===== src/rtl/instruction_fetch_pkg.sv =====
// instruction_fetch_pkg: fetch state encoding, default reset vector and 6502 operand-length decode
package instruction_fetch_pkg;
  typedef enum logic [2:0] {VEC_LO, VEC_HI, OPC, OPR1, OPR2, PRESENT, GAP} fetch_state_t;
  localparam logic [15:0] DEFAULT_RESET_VECTOR = 16'hFFFC;
  function automatic logic [1:0] operand_count(input logic [7:0] op);
    logic [2:0] mode;
    mode = op[4:2];
    if (op[1:0] == 2'b01) return (mode inside {3'b011, 3'b110, 3'b111}) ? 2'd2 : 2'd1;
    return (mode == 3'b011 || mode == 3'b111) ? 2'd2 :
           (mode == 3'b010 || mode == 3'b110) ? 2'd0 :
           (mode != 3'b000) ? 2'd1 :
           (op == 8'h20) ? 2'd2 : {1'b0, op[7]};
  endfunction
endpackage


===== src/rtl/instruction_fetch.sv =====
// instruction_fetch: reads opcode plus operand bytes via a 2-cycle byte protocol and presents them to the decoder
module instruction_fetch
  import instruction_fetch_pkg::*;
#(
  parameter int ADDR_WIDTH = 16,
  parameter int REG_WIDTH = 8,
  parameter logic [ADDR_WIDTH-1:0] RESET_VECTOR = ADDR_WIDTH'(DEFAULT_RESET_VECTOR)
) (
  input  logic                  clk,
  input  logic                  reset,
  output logic [ADDR_WIDTH-1:0] mem_addr,
  output logic                  mem_rd,
  input  logic [REG_WIDTH-1:0]  mem_data_in,
  output logic [REG_WIDTH-1:0]  instruction_out,
  output logic [ADDR_WIDTH-1:0] addr_out,
  output logic                  instruction_ready,
  input  logic                  instruction_done,
  input  logic                  pc_load,
  input  logic [ADDR_WIDTH-1:0] pc_load_val,
  output logic [ADDR_WIDTH-1:0] pc_out
);
  fetch_state_t state, state_d;
  logic half, half_d;
  logic [ADDR_WIDTH-1:0] pc, pc_d, opr, opr_d;
  logic [REG_WIDTH-1:0] instr, instr_d;
  logic [1:0] n, n_d;
  logic rd_state;
  assign rd_state = state != PRESENT && state != GAP;
  assign mem_rd = rd_state && !half && !reset;
  assign mem_addr = (!rd_state || reset) ? '0 :
                    state == VEC_LO ? RESET_VECTOR :
                    state == VEC_HI ? RESET_VECTOR + 1'b1 : pc;
  assign instruction_ready = state == PRESENT;
  assign instruction_out = instr;
  assign addr_out = opr;
  assign pc_out = pc;
  // half=0 is the strobe cycle, half=1 is the capture cycle of each byte
  always_comb begin
    state_d = state;
    half_d = rd_state ? !half : 1'b0;
    pc_d = pc;
    opr_d = opr;
    instr_d = instr;
    n_d = n;
    case (state)
      VEC_LO: if (half) begin
        pc_d = {pc[ADDR_WIDTH-1:REG_WIDTH], mem_data_in};
        state_d = VEC_HI;
      end
      VEC_HI: if (half) begin
        pc_d = ADDR_WIDTH'({mem_data_in, pc[REG_WIDTH-1:0]});
        state_d = OPC;
      end
      OPC: if (half) begin
        instr_d = mem_data_in;
        opr_d = '0;
        pc_d = pc + 1'b1;
        n_d = operand_count(8'(mem_data_in));
        state_d = operand_count(8'(mem_data_in)) == 2'd0 ? PRESENT : OPR1;
      end
      OPR1: if (half) begin
        opr_d = ADDR_WIDTH'(mem_data_in);
        pc_d = pc + 1'b1;
        state_d = n == 2'd2 ? OPR2 : PRESENT;
      end
      OPR2: if (half) begin
        opr_d = ADDR_WIDTH'({mem_data_in, opr[REG_WIDTH-1:0]});
        pc_d = pc + 1'b1;
        state_d = PRESENT;
      end
      PRESENT: if (instruction_done) begin
        pc_d = pc_load ? pc_load_val : pc;
        state_d = GAP;
      end
      GAP: state_d = OPC;
      default: state_d = VEC_LO;
    endcase
  end
  always_ff @(posedge clk) begin
    if (reset) begin
      state <= VEC_LO;
      half <= 1'b0;
      pc <= '0;
      opr <= '0;
      instr <= '0;
      n <= '0;
    end else begin
      state <= state_d;
      half <= half_d;
      pc <= pc_d;
      opr <= opr_d;
      instr <= instr_d;
      n <= n_d;
    end
  end
endmodule


===== config.mk =====
export PLATFORM = asap7
export DESIGN_NAME = instruction_fetch
export DESIGN_NICKNAME = d
export VERILOG_FILES = /design/src/rtl/instruction_fetch_pkg.sv /design/src/rtl/instruction_fetch.sv
export SDC_FILE = /design/constraint.sdc
export NUM_CORES = 1
export LEC_CHECK = 0
export ABC_CLOCK_PERIOD_IN_PS = 860
export BUFFER_PORTS_ARGS = -buffer_cell BUFx2_ASAP7_75t_R
export CELL_PAD_IN_SITES_DETAIL_PLACEMENT = 2
export CELL_PAD_IN_SITES_GLOBAL_PLACEMENT = 2
export CORE_MARGIN = 1
export CORE_UTILIZATION = 36
export CORNER = WC
export DETAILED_ROUTE_END_ITERATION = 8
export GPL_ROUTABILITY_DRIVEN = 0
export HOLD_SLACK_MARGIN = 8.0
export PLACE_DENSITY = 0.95
export SYNTH_ARGS = -nofsm -noshare
export SYNTH_HDL_FRONTEND = slang
export SYNTH_SLANG_ARGS = --single-unit

===== constraint.sdc =====
# times in ps, capacitances in fF
create_clock -name clk -period 860 [get_ports clk]
set_input_delay 129 -clock clk [delete_from_list [all_inputs] [get_ports clk]]
set_output_delay 129 -clock clk [all_outputs]
set_load 0.5 [all_outputs]

======== Word level (Yosys, flattened, before mapping) ========
Cells that the tools add are included.
operators by class
  equality and inequality tests ........... 23
  mux-type cells .......................... 33
  $add $sub $neg .......................... 1
  reduce and logical (&&, ||, !) cells .... 25
  bitwise logic cells ..................... 4
operators with widths
  operator               number
  $mux 16                9
  $pmux 16 s4            1
  $pmux 16 s3            1
  $mux 3                 7
  $pmux 3 s7             1
  $mux 2                 9
  $reduce_and 6->1       3
  $add 16x1->16 const B  1
  $eq 3x3->1 const B     5
  $reduce_bool 3->1      5
  $eq 3x2->1 const B     4
  $ne 2x2->1 const B     5
  $eq 8x6->1 const B     1
  $mux 8                 1
  $reduce_and 4->1       2
  $ne 2x1->1 const B     3
  $ne 3x3->1 const B     2
  $mux 1                 4
  $not 1->1              4
  $eq 3x1->1 const B     1
  $logic_and 1x1->1      3
  $logic_not 1->1        3
  $logic_not 3->1        1
  $logic_or 1x1->1       3
  other kinds (7)        7
storage, ports and cells
  register bits ........................... 46
  input bits .............................. 28
  logic and storage cells ................. 94

======== Logic depth before layout (Yosys ltp) ========
Gate-level depths: netlist of the first run.
  depth after elaboration ................. 12
  mapped depth ............................ 9
  mapped depth without buffers ............ 5

======== Worst setup path after synthesis of the first run ========
Ideal clock, no wire load.
  path type ............................... input to output
  start point ............................. input reset
  end point ............................... output mem_addr[10]
  arrival time ............................ 353.1 ps
  cell stages on the path ................. 5
  slack ................................... 377.9 ps
  data required time ...................... 731.0 ps
  path buffers ............................ 3
  cell sequence ........................... BUFx2 -> AO21x1 -> BUFx2 -> BUFx2 -> AOI21x1
between the ends
  longest elaborated chain between the ends .. 2
RTL lines
  what                RTL line                 source
  start: declaration  instruction_fetch.sv:10  input logic reset,
  $logic_or 1x1->1    instruction_fetch.sv:30  assign mem_addr = (!rd_state || reset) ? '0 :
  $mux 16             instruction_fetch.sv:30
  end: declaration    instruction_fetch.sv:11  output logic [ADDR_WIDTH-1:0] mem_addr,
Every way passes these cells.

======== Worst setup path after layout of the first run ========
  start point ............................. register state[2]
  end point ............................... output mem_addr[10]
between the ends
  longest elaborated chain between the ends .. 5
  elaborated cells between the ends (all ways) .. 10
  those cells by class .................... 3 x eq/ne; 3 x mux; 4 x reduce/logical
RTL lines
  what                      RTL line                 source
  start: declaration        instruction_fetch.sv:22  fetch_state_t state, state_d;
  start signal: assignment  instruction_fetch.sv:88  state <= state_d;
  $ne 3x3->1                instruction_fetch.sv:28  assign rd_state = state != PRESENT && state != GAP;
  $logic_and 1x1->1         instruction_fetch.sv:28
  $logic_not 1->1           instruction_fetch.sv:30
  $logic_or 1x1->1          instruction_fetch.sv:30
  $mux 16 *                 instruction_fetch.sv:30
Mark *: on every way between the ends. The rest lies on a longest branch, timed or not.

==> qor.yml, run 1 <==
routing:
  dr_wl_m3_um: 643
  remaining_drc_errors: 0
  drt.antenna.violating_nets: 0
  drt_wl_total_um: 1290
  drt-pass1-iter-count: 4
  route.vias.total: 3766
  dr_wl_m4_um: 130
  wl_per_cell_um: 2.57
  routed_via_density: 7.53
  wirelength_m2_um: 479
  initialDrtViolationCount: 106
setup_path:
  r2r_cells: 4
  max_stage_delay_ps: 133
  cp_slowest_cell: "DFFHQNx1"
  critical_path.top_delay_family: "buffers and inverters"
  path_cells: "INVx1 > AO21x1 > BUFx2 > AOI21x1 > BUFx2"
  crit_top_cell: "BUFx2"
  worstSetupPathType: "reg -> out"
  path_depth: 5
  crit_path_end_kind: "output pin"
  cp_data_arrival_time_ps: 592
  cp_num_buf_inv: 3
  setup.worst_path.start_class: "flip-flop"
  required_ps: 731
  cp_max_fo: 14
clock_tree:
  clock_sinks: 46
  postCtsSetupBuffers: 0
  postCtsHoldBufs: 0
  clock-root-buffer: "BUFx4"
  path_clk_slew_ps: 41
  cts_tree: "built"
  h-tree-depth: 2
  cts_resized: 0
  clock_latency_ps: 83
  clockBufferDepth: 2
  cts_buffers: 5
timing:
  timing.fmax_mhz: 1390
  skew_ps: 5.74
  setup_viol: 0
  slew_violations: 0
  maxSlewHeadroom_pct: 16.8
  fin_crit_ps: 721
  finalSetupTns_ps: 0
  rsz0062_at_grt: "no"
  tightest_slew_ps: 266
  period_share_pct: 83.8
  holdWs_ps: 87.5
  hold_viol_final: 0
cells_and_area:
  drive_gt1_share_pct: 38.6
  area_growth_pct: 14.3
  final_util_pct: 42.2
  diodes: 0
  nets: 447
  fin_area_um2: 49.9
yosys:
  yosysSeqAreaShare_pct: 30.7
  ys_warn_count: 1
  syn_inst: 369
  synth_seq_cells: 46
  syn_nets: 397
  postSynthAreaPerCell_um2: 0.118
  synth_cell_type_count: 33
  synthesis.area_um2: 43.7
grt:
  grt_pass1_vias: 3757
  grt_first_pass_wirelength_um: 1960
  grt_overflow: 0
  grt_util_all_layers_pct: 9.12
  grt_max_degree: 27
die:
  dieArea_um2: 169
  start_util_pct: 36.9
  core-area_um2: 118
  rows: 40
  boundaryPins: 86
  dieWidth_um: 13.0
  die_h_um: 13.0
place:
  placed_cell_area_um2: 49.0
  io_buffers: 85
  hpwlAfterDp_um: 951
pwr:
  p_per_area_nw_per_um2: 2510
  leakage_nw: 640
  p_total_w: 0.000125
  ir_worst_vdd_uv: 866
job:
  max_cap_violations: 0
min_path:
  min_path_cells: 1
  hold_class: "reg -> reg"
outcome:
  status: "finished, final reports clean"
-- final cells by class --
class,instances,area (µm²)
clock buffer,8,0.904
fill,787,68.5
inverter,52,2.30
multi-input combinational,226,24.6
sequential,46,13.4
tap,80,2.33
timing repair buffer,88,6.42
-- cell usage after synthesis --
cell | number | area (µm²)
OR4x1 | 10 | 1.02
BUFx2 | 40 | 2.92
NOR3x1 | 1 | 0.160
OAI21x1 | 7 | 0.816
OR5x1 | 1 | 0.117
AOI21x1 | 19 | 2.22
XNOR2x2 | 1 | 0.160
OR2x2 | 2 | 0.175
AND3x1 | 19 | 1.66
NAND2x2 | 1 | 0.146
NAND2x1 | 10 | 0.875
XOR2x2 | 1 | 0.160
NOR2x1 | 6 | 0.525
OA211x2 | 21 | 2.45
XNOR2x1 | 2 | 0.350
AO21x1 | 33 | 2.89
AO22x1 | 2 | 0.262
AOI211x1 | 9 | 1.57
OR3x1 | 12 | 1.05
OA21x2 | 9 | 0.919
AO221x1 | 9 | 1.31
AND4x1 | 1 | 0.102
OA221x2 | 1 | 0.233
DFFHQNx1 | 46 | 13.4
INVx3 | 1 | 0.0729
AO32x1 | 16 | 1.87
INVx1 | 51 | 2.23
AO222x2 | 3 | 0.525
BUFx6f | 1 | 0.146
AO31x2 | 1 | 0.233
BUFx3 | 4 | 0.350
AND2x2 | 25 | 2.19
AOI22x1 | 4 | 0.583
-- through the flow --
step / setup WS (ps) / std cells
2_1_floorplan: 378 / 369
3_3_place_gp: 252 / 492
3_5_place_dp: 240 / 492
4_1_cts: 139 / 500
5_1_grt: 110 / 500
6_report: 139 / 500
-- state kept, by name, indices dropped and copies added (netlist names) --
name	cells
addr_out	16
pc_out	16
instruction_out	8
state	3
n	2
half	1
-- logic make-up after synthesis --
kind of cell           count (synthesis)  synth area share (%)
AO/OA/AOI/OAI                        134                  36.3
AND/OR/NAND/NOR                       88                  18.4
flip-flops                            46                  30.7
XOR/XNOR                               4                  1.53
buffers and inverters                 97                  13.1
-- routing by layer --
layer  part of all wire [%]  global-route usage [%]  up-vias
M7                        0                       0        -
M3                       50                    19.3      240
M4                       10                    2.82       44
M1                        -                       -     1394
M6                        0                       0        0
M2                       37                    20.2     2088
M5                      2.6                    1.78        0
-- power breakdown --
group | total, W | internal, W | switching (W)
clock | 0.0000311 | 0.0000146 | 0.0000165
combinational | 0.0000370 | 0.0000171 | 0.0000194
sequential | 0.0000573 | 0.0000535 | 0.00000367
-- placed cells by master (no fill, tap or decap), drive strengths merged, types with 3 or more instances in the layout --
cell	instances
OA21	9
BUF	96
AOI211	9
OR4	10
AO221	9
OA211	21
OR3	12
AO222	3
AND2	25
XNOR2	3
OAI21	7
AO32	16
DFFHQN	46
AO21	33
AOI21	19
AND3	19
NAND2	11
NOR2	6
INV	52
AOI22	4
-- path summary, 6_finish.rpt --
kind                               start            endpoint  slack, ps
worst max-delay path            state[2]        mem_addr[10]        139
worst min-delay path                n[0]                n[0]         87
worst max register to register      half  instruction_out[2]        304
worst min register to register      n[0]                n[0]         87
-- worst register-to-register path, stage by stage, from the launching register on --
cell      delay (ps)
DFFHQNx1         119
INVx1            110
AND3x1           152
NAND2x1           94
OA211x2           79
(Power assumes the default switching activity.)
==> run 2, diff against run 1 <==
--- a/config.mk
+++ b/config.mk
@@ -5,17 +5,17 @@
 export SDC_FILE = /design/constraint.sdc
 export NUM_CORES = 1
 export LEC_CHECK = 0
-export ABC_CLOCK_PERIOD_IN_PS = 860
+export ABC_CLOCK_PERIOD_IN_PS = 580
 export BUFFER_PORTS_ARGS = -buffer_cell BUFx2_ASAP7_75t_R
 export CELL_PAD_IN_SITES_DETAIL_PLACEMENT = 2
 export CELL_PAD_IN_SITES_GLOBAL_PLACEMENT = 2
 export CORE_MARGIN = 1
-export CORE_UTILIZATION = 36
+export CORE_UTILIZATION = 30
 export CORNER = WC
 export DETAILED_ROUTE_END_ITERATION = 8
 export GPL_ROUTABILITY_DRIVEN = 0
 export HOLD_SLACK_MARGIN = 8.0
-export PLACE_DENSITY = 0.95
+export PLACE_DENSITY = 0.89
 export SYNTH_ARGS = -nofsm -noshare
 export SYNTH_HDL_FRONTEND = slang
 export SYNTH_SLANG_ARGS = --single-unit
==> constraint.sdc (replaced) <==
# times in ps, capacitances in fF
create_clock -name clk -period 580 [get_ports clk]
set_input_delay 87 -clock clk [delete_from_list [all_inputs] [get_ports clk]]
set_output_delay 87 -clock clk [all_outputs]
set_load 0.5 [all_outputs]
==> run 2 against run 1 <==
Net effect:
- register-to-register slack worse by 220 ps
- die area is 17% higher
- power is 51% higher
- highest routed layer unchanged
==> qor.yml, run 2 (synthesis results as in run 1) <==
outcome:
  status: "finished, final reports clean"
die:
  start_util_pct: 30.5  # -6.4 points
  dieWidth_um: 14.1  # +8.1%
  dieArea_um2: 198  # +17%
  core-area_um2: 143  # +21%
  die_h_um: 14.1  # +8.1%
  rows: 44  # +10%
  boundaryPins: 86  # unchanged
timing:
  rsz0062_at_grt: "no"
  setup_viol: 0  # unchanged
  skew_ps: 5.00  # -0.738 ps
  maxSlewHeadroom_pct: 38.7  # +22 points
  hold_viol_final: 0  # unchanged
  finalSetupTns_ps: 0  # unchanged
  slew_violations: 0  # unchanged
  tightest_slew_ps: 196  # -70.0 ps
  fin_crit_ps: 555
  timing.fmax_mhz: 1800
  period_share_pct: 95.7
setup_path:
  crit_path_end_kind: "output pin"
  required_ps: 493  # -238 ps
  cp-startpoint: "state[1]"
  r2r_cells: 5  # +1
  setup.worst_path.start_class: "flip-flop"
  cp_max_fo: 11  # -3
  cp_data_arrival_time_ps: 468  # -124 ps
  r2r_setup_slack_ps: 82  # -222 ps
  r2r-start: "state[1]"
  worstSetupPathType: "reg -> out"
  worstReg2RegEnd: "pc_out[12]"
pwr:
  leakage_nw: 652  # +1.8%
  power_switching_w: 0.0000598  # +51%
  swShare_pct: 31.5  # about the same
  p_per_area_nw_per_um2: 3740  # +49%
  intPower_w: 0.000129  # +52%
  p_seq_share_pct: 44.7  # -1.0 points
  ir_worst_vdd_uv: 1090  # +26%
  p_clk_share_pct: 26.1  # +1.3 points
  combPwrFrac_pct: 29.2  # -0.3 points
routing:
  remaining_drc_errors: 0  # unchanged
  route.vias.total: 3781  # +0.40%
  drt.antenna.violating_nets: 0  # unchanged
  wl_per_cell_um: 2.53  # -1.7%
  drt-pass1-iter-count: 3  # -1
  routed_via_density: 7.36  # -2.3%
  drt_wl_total_um: 1300  # +1.0%
  wirelength_m2_um: 501  # +4.6%
  dr_wl_m4_um: 135  # +3.8%
  dr_wl_m3_um: 616  # -4.2%
  initialDrtViolationCount: 114  # +7.5%
place:
  hpwlAfterDp_um: 964  # +1.4%
  io_buffers: 85  # unchanged
  placed_cell_area_um2: 49.7  # +1.4%
job:
  max_cap_violations: 0  # unchanged
min_path:
  min_to: "pc_out[2]"
  hp-start: "reset"
  hold_class: "in -> reg"
  min_path_cells: 2  # +1
cells_and_area:
  diodes: 0  # unchanged
  nets: 453  # +1.3%
  seqCellArea_um2: 13.4  # unchanged
  area_growth_pct: 16.0
  drive_gt1_share_pct: 39.7  # +1.1 points
  final_util_pct: 35.4  # -6.7 points
  fillers: 860  # +9.3%
  fin_area_um2: 50.7  # +1.5%
  most-common-layout-cells: "BUFx2 (94), INVx1 (50), DFFHQNx1 (46)"
  final_common_cell: "BUFx2"
  multiInputGateArea_um2: 24.6  # unchanged
clock_tree:
  cts_buffers: 5  # unchanged
  clock_latency_ps: 85  # +2 ps
  clockBufferDepth: 2  # unchanged
  cts_tree: "built"
  path_clk_slew_ps: 42  # about the same
  postCtsHoldBufs: 0  # unchanged
  clock-root-buffer: "BUFx4"
  postCtsSetupBuffers: 0  # unchanged
  cts_resized: 0  # unchanged
  h-tree-depth: 2  # unchanged
  clock_sinks: 46  # unchanged
grt:
  grt_max_degree: 41  # +52%
  use_m2_pct: 17.6  # -2.6 points
  grt_first_pass_wirelength_um: 1980  # +1.1%
  use_m3_pct: 16.0  # -3.4 points
  grt_pass1_vias: 3738  # -0.51%
  use_m4_pct: 2.99  # +0.17 points
  grt-busiest-layer: "M2"
  grt_overflow: 0  # unchanged
  grt_util_all_layers_pct: 7.97  # -1.1 points
## run 2: worst max-delay path, stage by stage, from the launching register on
cell and delay [ps]:
DFFHQNx1 140, NAND2x1 97, BUFx2 84, AOI21x1 24
BUFx2 35
## run 2: how the worst max path moves through the flow
stage          cells after the start            to
5_1_grt                            6   mem_addr[1]
4_1_cts                            4  mem_addr[11]
3_3_place_gp                       5    pc_out[12]
6_report                           4  mem_addr[11]
3_5_place_dp                       5    pc_out[12]
2_1_floorplan                      6    pc_out[11]
## run 2: per-layer routing
layer / part of all wire [%] / up-vias
M7: 0 / -
M6: 0 / 0
M5: 3.6 / 0
M4: 10 / 52
M3: 47 / 224
M2: 39 / 2099
M1: - / 1406
## run 2: through the flow
step | setup WS [ps] | hold WS [ps] | power, W | instances
floorplan | 132 | 81.1 | 0.000130 | 369
global placement | 105 | 85.0 | 0.000142 | 506
detailed placement | 93.6 | 87.0 | 0.000144 | 506
CTS | 23.8 | 45.9 | 0.000190 | 514
global route | 6.74 | 45.7 | 0.000196 | 514
finish | 25.1 | 45.4 | 0.000190 | 514
## run 2: power groups by stage
| stage | combinational [W] | sequential [W] | clock (W) |
|---|---|---|---|
| 4_1_cts | 0.0000558 | 0.0000847 | 0.0000497 |
| 3_3_place_gp | 0.0000546 | 0.0000877 | 0 |
| 2_1_floorplan | 0.0000445 | 0.0000855 | 0 |
| 3_5_place_dp | 0.0000556 | 0.0000879 | 0 |
| 6_report | 0.0000554 | 0.0000847 | 0.0000496 |
| 5_1_grt | 0.0000587 | 0.0000850 | 0.0000519 |
## run 2: area by class of cell
| type | count | area share, % |
|---|---|---|
| Clock buffer | 7 | 1.81 |
| Inverter | 52 | 4.57 |
| Clock inverter | 1 | 0.144 |
| Multi-Input combinational cell | 226 | 48.4 |
| Sequential cell | 46 | 26.5 |
| Tap cell | 88 | 5.06 |
| Timing Repair Buffer | 94 | 13.5 |
==> run 3, diff against run 2 <==
--- a/config.mk
+++ b/config.mk
@@ -7,9 +7,8 @@
 export LEC_CHECK = 0
 export ABC_CLOCK_PERIOD_IN_PS = 580
 export BUFFER_PORTS_ARGS = -buffer_cell BUFx2_ASAP7_75t_R
-export CELL_PAD_IN_SITES_DETAIL_PLACEMENT = 2
+export CELL_PAD_IN_SITES_DETAIL_PLACEMENT = 1
 export CELL_PAD_IN_SITES_GLOBAL_PLACEMENT = 2
-export CORE_MARGIN = 1
 export CORE_UTILIZATION = 30
 export CORNER = WC
 export DETAILED_ROUTE_END_ITERATION = 8
==> run 3 against run 2 <==
Net effect:
- core utilization fell by 0.092 points
- power fell by 3.0%
- largest cell class unchanged
- sequential cell count did not move
==> qor.yml, run 3 (synthesis results as in run 1) <==
routing:
  drt_wl_total_um: 1240  # -4.9%
  dr_wl_m3_um: 588  # -4.5%
  dr_wl_m4_um: 125  # -7.4%
  route.vias.total: 3714  # -1.8%
  wirelength_m2_um: 481  # -4.0%
  drt.antenna.violating_nets: 0  # unchanged
  initialDrtViolationCount: 118  # +3.5%
  remaining_drc_errors: 0  # unchanged
  wl_per_cell_um: 2.40  # -4.9%
  routed_via_density: 7.23  # -1.8%
  drt-pass1-iter-count: 4  # +1
grt:
  grt_overflow: 0  # unchanged
  grt_pass1_vias: 3581  # -4.2%
  grt_first_pass_wirelength_um: 1870  # -5.4%
  grt_util_all_layers_pct: 7.54  # -0.43 points
  grt_max_degree: 41  # unchanged
setup_path:
  r2r_cells: 5  # unchanged
  path_cells: "NAND2x1 > BUFx2 > AOI21x1 > BUFx2"
  crit_path_end_kind: "output pin"
  critical_path.top_delay_family: "flip-flops"
  cp_data_arrival_time_ps: 466  # -2 ps
  max_stage_delay_ps: 139  # -2 ps
  cp_max_fo: 11  # unchanged
  cp_num_buf_inv: 2  # unchanged
  cp_slowest_cell: "DFFHQNx1"
  worstSetupPathType: "reg -> out"
  crit_top_cell: "BUFx2"
  required_ps: 493  # about the same
  setup.worst_path.start_class: "flip-flop"
  path_depth: 4  # unchanged
timing:
  finalSetupTns_ps: 0  # unchanged
  holdWs_ps: 44.8  # -0.655 ps
  fin_crit_ps: 553  # -2.05 ps
  setup_viol: 0  # unchanged
  rsz0062_at_grt: "no"
  maxSlewHeadroom_pct: 38.6  # about the same
  hold_viol_final: 0  # unchanged
  tightest_slew_ps: 196  # +0.0386 ps
  skew_ps: 5.48  # +0.478 ps
  timing.fmax_mhz: 1810  # +0.37%
  slew_violations: 0  # unchanged
  period_share_pct: 95.3  # -0.35 points
clock_tree:
  path_clk_slew_ps: 42  # about the same
  h-tree-depth: 2  # unchanged
  clock_latency_ps: 85  # about the same
  cts_buffers: 5  # unchanged
  clock_sinks: 46  # unchanged
  cts_resized: 0  # unchanged
  postCtsSetupBuffers: 0  # unchanged
  postCtsHoldBufs: 0  # unchanged
  clockBufferDepth: 2  # unchanged
  clock-root-buffer: "BUFx4"
  cts_tree: "built"
die:
  core-area_um2: 143  # unchanged
  die_h_um: 14.1  # unchanged
  rows: 44  # unchanged
  dieWidth_um: 14.1  # unchanged
  start_util_pct: 30.5  # unchanged
  boundaryPins: 86  # unchanged
  dieArea_um2: 198  # unchanged
cells_and_area:
  final_common_cell: "BUFx2"
  nets: 453  # unchanged
  drive_gt1_share_pct: 39.7  # unchanged
  final_util_pct: 35.4  # -0.092 points
  fin_area_um2: 50.6  # -0.26%
  area_growth_pct: 15.7
  diodes: 0  # unchanged
  fillers: 903  # +5.0%
  most-common-layout-cells: "BUFx2 (94), INVx1 (50), DFFHQNx1 (46)"
pwr:
  p_total_w: 0.000184  # -3.0%
  ir_worst_vdd_uv: 983  # -9.8%
  leakage_nw: 648  # -0.60%
  p_per_area_nw_per_um2: 3640  # -2.7%
job:
  max_cap_violations: 0  # unchanged
place:
  hpwlAfterDp_um: 910  # -5.6%
  io_buffers: 85  # unchanged
  placed_cell_area_um2: 49.7  # unchanged
outcome:
  status: "finished, final reports clean"
min_path:
  hold_class: "in -> reg"
  min_path_cells: 2  # unchanged
## run 3: cell types whose count changed in the layout (fill, tap and decap cells not counted)
cell / before / now
BUFx10: 2 / 0
BUFx4f: 0 / 3
INVx3: 2 / 1
## run 3: worst register-to-register path: stages (launching register included)
cell,delay (ps)
DFFHQNx1,144
INVx3,48
OR4x1,79
OA211x2,102
AO221x1,66
OA221x2,55
## run 3: path summary, 6_finish.rpt
| check | startpoint | endpoint | slack, ps |
|---|---|---|---|
| max | state[1] | mem_addr[13] | 27 |
| min | reset | pc_out[2] | 45 |
| max reg2reg | state[1] | pc_out[12] | 85 |
| min reg2reg | n[1] | n[1] | 88 |
## run 3: layer usage
metal | up-vias | share of wire (%) | global-route usage (%)
M7 | - | 0 | 0
M6 | 0 | 0 | 0
M5 | 0 | 3.3 | 1.84
M4 | 49 | 10 | 2.39
M3 | 215 | 48 | 15.0
M2 | 2043 | 39 | 17.4
M1 | 1407 | - | -
## run 3: area by class of cell
type,instances,area [µm²],area share [%]
repair buffers,94,6.85,13.5
flip-flops and latches,46,13.4,26.5
inverters,52,2.32,4.58
well taps,88,2.57,5.07
clock buffers,8,0.860,1.70
multi-input cells,226,24.6,48.6
## run 3: power breakdown
group | switching (W) | leakage (nW) | internal (W)
sequential | 0.00000517 | 118 | 0.0000794
combinational | 0.0000289 | 516 | 0.0000257
clock | 0.0000247 | 13.9 | 0.0000195
total | 0.0000588 | 648 | 0.000125
## run 3: stage by stage
step,std cells,setup WS [ps]
final,514,27.2
after global routing,514,10.1
after CTS,514,29.2
after detailed placement,506,95.1
after global placement,506,105
after floorplan,369,132
